==> src/rtl/stage3_message_serializer_pkg.sv <==
// Shared constants, size/count codes and FSM state type for the stage3 message serializer.
// Slot helpers pick the next non-empty slot from a three-bit occupancy mask.
package stage3_message_serializer_pkg;

   localparam int unsigned DEF_DATA_BYTES    = 8;
   localparam int unsigned DEF_MSG_MAX_BYTES = 35;
   localparam int unsigned DEF_SIZE_WIDTH    = 6;
   localparam int unsigned DEF_SEQ_WIDTH     = 32;

   localparam logic [5:0] BLOCK_SIZE_EMPTY = 6'd0;
   localparam logic [5:0] BLOCK_SIZE_35    = 6'd35;
   localparam logic [5:0] BLOCK_SIZE_22    = 6'd22;
   localparam logic [5:0] BLOCK_SIZE_21    = 6'd21;
   localparam logic [5:0] BLOCK_SIZE_12    = 6'd12;

   localparam logic [1:0] MESSAGE_NUMBER_DATA_0 = 2'd0;
   localparam logic [1:0] MESSAGE_NUMBER_DATA_1 = 2'd1;
   localparam logic [1:0] MESSAGE_NUMBER_DATA_2 = 2'd2;
   localparam logic [1:0] MESSAGE_NUMBER_DATA_3 = 2'd3;

   typedef enum logic {
      IDLE,
      SEND
   } state_t;

   function automatic logic [1:0] first_slot(input logic [2:0] nz);
      if (nz[0])      return 2'd0;
      else if (nz[1]) return 2'd1;
      else            return 2'd2;
   endfunction

   function automatic logic [2:0] slots_after(input logic [1:0] slot);
      case (slot)
         2'd0:    return 3'b110;
         2'd1:    return 3'b100;
         default: return 3'b000;
      endcase
   endfunction

   function automatic logic [1:0] count_slots(input logic [2:0] nz);
      return 2'(nz[0]) + 2'(nz[1]) + 2'(nz[2]);
   endfunction

endpackage

==> src/rtl/stage3_message_serializer_beat_slicer.sv <==
// Combinational slicer: selects beat `beat` of a message of `size` bytes, LSB-aligned,
// with bytes beyond the message end masked to zero.
module stage3_beat_slicer #(
   parameter int unsigned DATA_BYTES    = 8,
   parameter int unsigned MSG_MAX_BYTES = 35,
   parameter int unsigned SIZE_WIDTH    = 6,
   parameter int unsigned BEAT_WIDTH    = 3
) (
   input  logic [8*MSG_MAX_BYTES-1:0] payload,
   input  logic [SIZE_WIDTH-1:0]      size,
   input  logic [BEAT_WIDTH-1:0]      beat,
   output logic [8*DATA_BYTES-1:0]    data,
   output logic [DATA_BYTES-1:0]      keep,
   output logic                       last
);

   logic [SIZE_WIDTH-1:0]      base;
   logic [SIZE_WIDTH-1:0]      remaining;
   logic [8*MSG_MAX_BYTES-1:0] shifted;

   always_comb begin
      base      = SIZE_WIDTH'(beat) * SIZE_WIDTH'(DATA_BYTES);
      remaining = size - base;
      last      = (remaining <= SIZE_WIDTH'(DATA_BYTES));
      shifted   = payload >> (32'(beat) * 32'(8 * DATA_BYTES));
      keep      = '0;
      data      = '0;
      for (int unsigned i = 0; i < DATA_BYTES; i++) begin
         keep[i]        = (SIZE_WIDTH'(i) < remaining);
         data[8*i +: 8] = keep[i] ? shifted[8*i +: 8] : 8'h00;
      end
   end

endmodule

==> src/rtl/stage3_message_serializer.sv <==
// Serialises a group of up to three messages in slot order onto a valid/ready beat stream,
// skipping empty slots and stamping each message with a running sequence number.
module stage3_message_serializer
   import stage3_message_serializer_pkg::*;
#(
   parameter int unsigned          DATA_BYTES      = DEF_DATA_BYTES,
   parameter int unsigned          MSG_MAX_BYTES   = DEF_MSG_MAX_BYTES,
   parameter int unsigned          SIZE_WIDTH      = DEF_SIZE_WIDTH,
   parameter int unsigned          SEQ_WIDTH       = DEF_SEQ_WIDTH,
   parameter logic [SEQ_WIDTH-1:0] SEQ_RESET_VALUE = '0
) (
   input  logic                       clk,
   input  logic                       rst_n,
   input  logic                       in_valid,
   output logic                       in_ready,
   input  logic [8*MSG_MAX_BYTES-1:0] m1_payload,
   input  logic [8*MSG_MAX_BYTES-1:0] m2_payload,
   input  logic [8*MSG_MAX_BYTES-1:0] m3_payload,
   input  logic [SIZE_WIDTH-1:0]      block_size_control_m1,
   input  logic [SIZE_WIDTH-1:0]      block_size_control_m2,
   input  logic [SIZE_WIDTH-1:0]      block_size_control_m3,
   input  logic [1:0]                 message_number_control,
   input  logic                       seq_number_control,
   output logic                       out_valid,
   input  logic                       out_ready,
   output logic [8*DATA_BYTES-1:0]    out_data,
   output logic [DATA_BYTES-1:0]      out_keep,
   output logic                       out_sop,
   output logic                       out_eop,
   output logic                       out_seq_valid,
   output logic [SEQ_WIDTH-1:0]       out_seq_num,
   output logic                       err_count_mismatch
);

   localparam int unsigned PAYLOAD_WIDTH = 8 * MSG_MAX_BYTES;
   localparam int unsigned BEAT_WIDTH    = $clog2((MSG_MAX_BYTES + DATA_BYTES - 1) / DATA_BYTES);

   state_t                   state;
   logic [1:0]               slot_q;
   logic [BEAT_WIDTH-1:0]    beat_q;
   logic [PAYLOAD_WIDTH-1:0] pay_q [3];
   logic [SIZE_WIDTH-1:0]    sz_q  [3];
   logic                     seq_en_q;
   logic [SEQ_WIDTH-1:0]     seq_cnt;

   logic [PAYLOAD_WIDTH-1:0] pay_in [3];
   logic [SIZE_WIDTH-1:0]    sz_in  [3];
   logic [2:0]               nz_in, nz_q, nz_after;
   logic [1:0]               first_in, next_slot;
   logic                     accept;

   logic [PAYLOAD_WIDTH-1:0] sl_pay;
   logic [SIZE_WIDTH-1:0]    sl_size;
   logic [BEAT_WIDTH-1:0]    sl_beat;
   logic [8*DATA_BYTES-1:0]  sl_data;
   logic [DATA_BYTES-1:0]    sl_keep;
   logic                     sl_last;

   function automatic logic [SIZE_WIDTH-1:0] clamp_size(input logic [SIZE_WIDTH-1:0] s);
      return (s > SIZE_WIDTH'(MSG_MAX_BYTES)) ? SIZE_WIDTH'(MSG_MAX_BYTES) : s;
   endfunction

   // The slicer always computes the beat to be registered next: the first beat of the
   // first occupied input slot while idle, otherwise the following beat or next message.
   always_comb begin
      pay_in[0] = m1_payload;
      pay_in[1] = m2_payload;
      pay_in[2] = m3_payload;
      sz_in[0]  = clamp_size(block_size_control_m1);
      sz_in[1]  = clamp_size(block_size_control_m2);
      sz_in[2]  = clamp_size(block_size_control_m3);
      for (int unsigned i = 0; i < 3; i++) begin
         nz_in[i] = |sz_in[i];
         nz_q[i]  = |sz_q[i];
      end
      nz_after  = nz_q & slots_after(slot_q);
      first_in  = first_slot(nz_in);
      next_slot = first_slot(nz_after);
      accept    = in_valid && in_ready;

      sl_pay  = pay_in[first_in];
      sl_size = sz_in[first_in];
      sl_beat = '0;
      if (state == SEND) begin
         if (!out_eop) begin
            sl_pay  = pay_q[slot_q];
            sl_size = sz_q[slot_q];
            sl_beat = beat_q + BEAT_WIDTH'(1);
         end else begin
            sl_pay  = pay_q[next_slot];
            sl_size = sz_q[next_slot];
         end
      end
   end

   stage3_beat_slicer #(
      .DATA_BYTES    (DATA_BYTES),
      .MSG_MAX_BYTES (MSG_MAX_BYTES),
      .SIZE_WIDTH    (SIZE_WIDTH),
      .BEAT_WIDTH    (BEAT_WIDTH)
   ) u_slicer (
      .payload (sl_pay),
      .size    (sl_size),
      .beat    (sl_beat),
      .data    (sl_data),
      .keep    (sl_keep),
      .last    (sl_last)
   );

   always_ff @(posedge clk or negedge rst_n) begin
      if (!rst_n) begin
         state              <= IDLE;
         slot_q             <= '0;
         beat_q             <= '0;
         for (int unsigned i = 0; i < 3; i++) begin
            pay_q[i] <= '0;
            sz_q[i]  <= '0;
         end
         seq_en_q           <= 1'b0;
         seq_cnt            <= SEQ_RESET_VALUE;
         in_ready           <= 1'b0;
         out_valid          <= 1'b0;
         out_data           <= '0;
         out_keep           <= '0;
         out_sop            <= 1'b0;
         out_eop            <= 1'b0;
         out_seq_valid      <= 1'b0;
         out_seq_num        <= '0;
         err_count_mismatch <= 1'b0;
      end else begin
         case (state)
            IDLE: begin
               in_ready <= 1'b1;
               if (accept) begin
                  pay_q    <= pay_in;
                  sz_q     <= sz_in;
                  seq_en_q <= seq_number_control;
                  if (message_number_control != count_slots(nz_in))
                     err_count_mismatch <= 1'b1;
                  if (|nz_in) begin
                     state         <= SEND;
                     in_ready      <= 1'b0;
                     slot_q        <= first_in;
                     beat_q        <= '0;
                     out_valid     <= 1'b1;
                     out_data      <= sl_data;
                     out_keep      <= sl_keep;
                     out_sop       <= 1'b1;
                     out_eop       <= sl_last;
                     out_seq_valid <= seq_number_control;
                     out_seq_num   <= seq_number_control ? seq_cnt : '0;
                  end
               end
            end
            SEND: begin
               if (out_ready) begin
                  if (!out_eop) begin
                     beat_q   <= sl_beat;
                     out_data <= sl_data;
                     out_keep <= sl_keep;
                     out_sop  <= 1'b0;
                     out_eop  <= sl_last;
                  end else begin
                     if (seq_en_q)
                        seq_cnt <= seq_cnt + SEQ_WIDTH'(1);
                     if (|nz_after) begin
                        slot_q        <= next_slot;
                        beat_q        <= '0;
                        out_data      <= sl_data;
                        out_keep      <= sl_keep;
                        out_sop       <= 1'b1;
                        out_eop       <= sl_last;
                        out_seq_valid <= seq_en_q;
                        out_seq_num   <= seq_en_q ? seq_cnt + SEQ_WIDTH'(1) : '0;
                     end else begin
                        state         <= IDLE;
                        in_ready      <= 1'b1;
                        out_valid     <= 1'b0;
                        out_data      <= '0;
                        out_keep      <= '0;
                        out_sop       <= 1'b0;
                        out_eop       <= 1'b0;
                        out_seq_valid <= 1'b0;
                        out_seq_num   <= '0;
                     end
                  end
               end
            end
            default: state <= IDLE;
         endcase
      end
   end

endmodule

==> config.mk <==
export PLATFORM = asap7
export DESIGN_NAME = stage3_message_serializer
export DESIGN_NICKNAME = d
export VERILOG_FILES = /design/src/rtl/stage3_message_serializer_pkg.sv /design/src/rtl/stage3_message_serializer_beat_slicer.sv /design/src/rtl/stage3_message_serializer.sv
export SDC_FILE = /design/constraint.sdc
export NUM_CORES = 2
export LEC_CHECK = 0
export ABC_CLOCK_PERIOD_IN_PS = 525
export BUFFER_PORTS_ARGS = -buffer_cell BUFx2_ASAP7_75t_R
export CAP_MARGIN = 25
export CORE_MARGIN = 1
export CORE_UTILIZATION = 49
export CORNER = BC
export CTS_CLUSTER_DIAMETER = 20
export DETAILED_ROUTE_END_ITERATION = 7
export PLACE_DENSITY = 0.81
export SYNTH_ARGS = -nofsm -noshare
export SYNTH_HDL_FRONTEND = slang
export SYNTH_HIERARCHICAL = 1
export SYNTH_MINIMUM_KEEP_SIZE = 0
export SYNTH_SLANG_ARGS = --single-unit
==> constraint.sdc <==
# times in ps, capacitances in fF
create_clock -name clk -period 525 [get_ports clk]
set_input_delay 52.5 -clock clk [delete_from_list [all_inputs] [get_ports clk]]
set_output_delay 52.5 -clock clk [all_outputs]
set_load 5 [all_outputs]
==> run metrics <==
Via density 8.75; Hold Crit Class input port to async pin; pin count of the biggest net entering global routing 138; H-tree levels 2; M2 track demand over resource 40.8%; Worst R2R Start state$_DFF_PN0_; post-place setup slack 79.3 ps; pwr/cell area 16800 mW/mm2; M3 GRT Util 38.9%; Slew headroom -12.8%; Logic pwr share 60.8%; asr flop ratio synth 100%; cts repair resizes 0; fin. max-slew vios 85; final core utilization 60.3%; Wirelength per Cell 3.62 um; first-pass GRT wire length 58.5 mm; vias in the first global route 89.5k; main area contributors after synthesis DFFASRHQNx1 36%, AO21x1 13%, NAND2x1 7.3%, AND2x2 6.0%, AO31x2 5.9%; minimum clock period 514 ps; All-Layer GR Usage 20.8%; Power Internal 0.0126 W; commonest non-fill, non-tap cells in the layout 2550 x BUFx2, 1602 x AO21x1, 1007 x DFFASRHQNx1, 1007 x TIEHIx1, 874 x NAND2x1; via count 102k; Layout fillers 9358; clk sinks 1007; syn avg cell area 0.128 um2; Die Width 48.3 um; grt M4 use 14.3%; Layout Nets 12.1k; GP Congestion 0.656; worst endpoint required time 587 ps; status finished with violations; Crit Path Class register to register; Leakage 683 nW; Seq/Total Area, Yosys 36.4%; Hold Fails Final Rpt 0; clock network fraction of total power 12.9%; final setup fails 0; Layout Area Growth over Synthesis 22.7%; Synth Instances 8170; Ports 975; M3 WL 18.5 mm; Port Buffers 974; failing checks slew limit; Critical Path Fanout Max 51; mapped cell area 0.00105 mm2; sw frac 41.7%; share of layout cells above drive strength 1 43.6%; Slew @ Worst Pin 361 ps; Syn. warnings 33; Reg power frac 26.3%; RSZ-0062 raised after global routing no; max-cap viol count 0; setup TNS 0 ps; GRT overflow 0; Distinct cells, synth 43; CTS tree done; core outline area 0.00213 mm2; Core Rows 171; Crit path arrival time 575 ps; FF+latch count, synth 1007; Final Cycle Share 97.9%; Synth top area share 36.4%; WL final 42.2 mm; clock buffers created by TritonCTS 56; WL M2 9.80 mm; Worst setup EP type register; M4 WL post-DR 10.4 mm; initial core utilization 49.1%; Worst setup SP type register; most common cell after layout, fill and taps aside BUFx2; worst vdd ir 7.10 mV; first drt pass iteration count 6; clock skew 12.6 ps; ys flop type DFFASRHQNx1; die area 0.00233 mm2; GRT busiest layer M2; dpl hpwl 27.1 mm; Clk Latency, worst-skew pair 86 ps; Worst Setup Slack, final 11.1 ps; Routed Antenna Nets 0; diodes inserted 0; CP startpoint state$_DFF_PN0_; DRC viols 0; Worst-path clk slew 16 ps; Max Fclk 1950 MHz; DIE HEIGHT 48.3 um; sw power 0.00904 W; CTS Buffer Depth 3; CTS Root Cell BUFx16f; initial detailed-routing violation count 3560; leading area contributor after synthesis DFFASRHQNx1
[repair_timing]
| action | 4_1_cts | 5_1_grt |
|---|---|---|
| hold buffers | 1574 | 0 |
| setup endpoints to repair | 0 | 7 |
| setup buffers | 0 | 0 |
| hold endpoints to repair | 878 | 0 |
[path summary, 6_finish.rpt]
check | to | slack (ps) | cells past startpoint
worst max-delay path | out_data[13]$_DFFE_PN0P_ | 11 | 8
worst min-delay path | pay_q[571]$_DFFE_PN0P_ | 9 | 3
worst max register to register | out_data[13]$_DFFE_PN0P_ | 11 | 8
worst min register to register | sz_q[16]$_DFFE_PN0P_ | 40 | 1
max in group asynchronous | pay_q[380]$_DFFE_PN0P_ | 384 | 3
min in group clk | pay_q[148]$_DFFE_PN0P_ | 9 | 4
[cell usage after synthesis, drive strengths merged, types with 7 or more instances]
library cell	number
AO21	1603
DFFASRHQN	1007
NAND2	877
BUF	769
AND2	723
INV	712
OA211	355
OR2	335
AND3	317
NOR2	311
OA21	308
AO221	275
AO31	266
AO32	90
OR3	57
OAI21	39
XNOR2	31
AO222	26
AND4	11
OR4	8
AOI21	7
[through the flow]
step	area, um2	power, W	std cells	hold slack (ps)
final	1290	0.0217	11700	8.77
after global routing	1290	0.0220	11700	1.35
after CTS	1280	0.0212	11700	0.00337
after detailed placement	1140	0.0179	9978	39.1
after global placement	1140	0.0178	9978	38.4
after floorplan	1090	0.0157	9176	35.6
[registers in the layout, indices dropped and copies added (netlist names), 2 cells and up]
| name | count |
|---|---|
| pay_q | 840 |
| out_data | 64 |
| out_seq_num | 32 |
| seq_cnt | 32 |
| sz_q | 18 |
| out_keep | 8 |
| beat_q | 3 |
| slot_q | 2 |
[layout make-up]
cell class | count | area [um2] | share of cell area (%)
Multi-Input combinational cell | 5681 | 579 | 45.0
Sequential cell | 1007 | 382 | 29.7
Timing Repair Buffer | 2725 | 207 | 16.1
Tie cell | 1007 | 44.0 | 3.42
Inverter | 712 | 31.3 | 2.43
Clock buffer | 77 | 27.6 | 2.15
Tap cell | 428 | 12.5 | 0.970
Clock inverter | 28 | 3.53 | 0.274
[metal layers]
metal  part of all wire [%]  vias up
M1                        -    33000
M2                       23    52000
M3                       44    14600
M4                       25     2353
M5                      7.9      157
M6                     0.41       16
M7                     0.22        -
[critical path: stages, from the launching register on]
cell	delay, ps
DFFASRHQNx1	58
INVx6	26
AND3x4	34
INVx3	88
FAx1	90
NAND2x2	35
OR4x1	44
AND2x2	22
AO32x1	17
[cells by family after synthesis]
kind of cell    synth area share, %
simple gates                   22.2
flops                          36.4
buf+inv                        8.40
other cells                 0.00417
xor+xnor                      0.559
fa+ha+maj                    0.0195
compound gates                 32.4
[power groups by stage]
stage	clock [W]	sequential [W]	combinational (W)
after CTS	0.00276	0.00566	0.0127
after global placement	0	0.00569	0.0121
after floorplan	0	0.00560	0.0101
after detailed placement	0	0.00572	0.0122
final	0.00279	0.00570	0.0132
after global routing	0.00285	0.00575	0.0134
(Power assumes the default switching activity.)
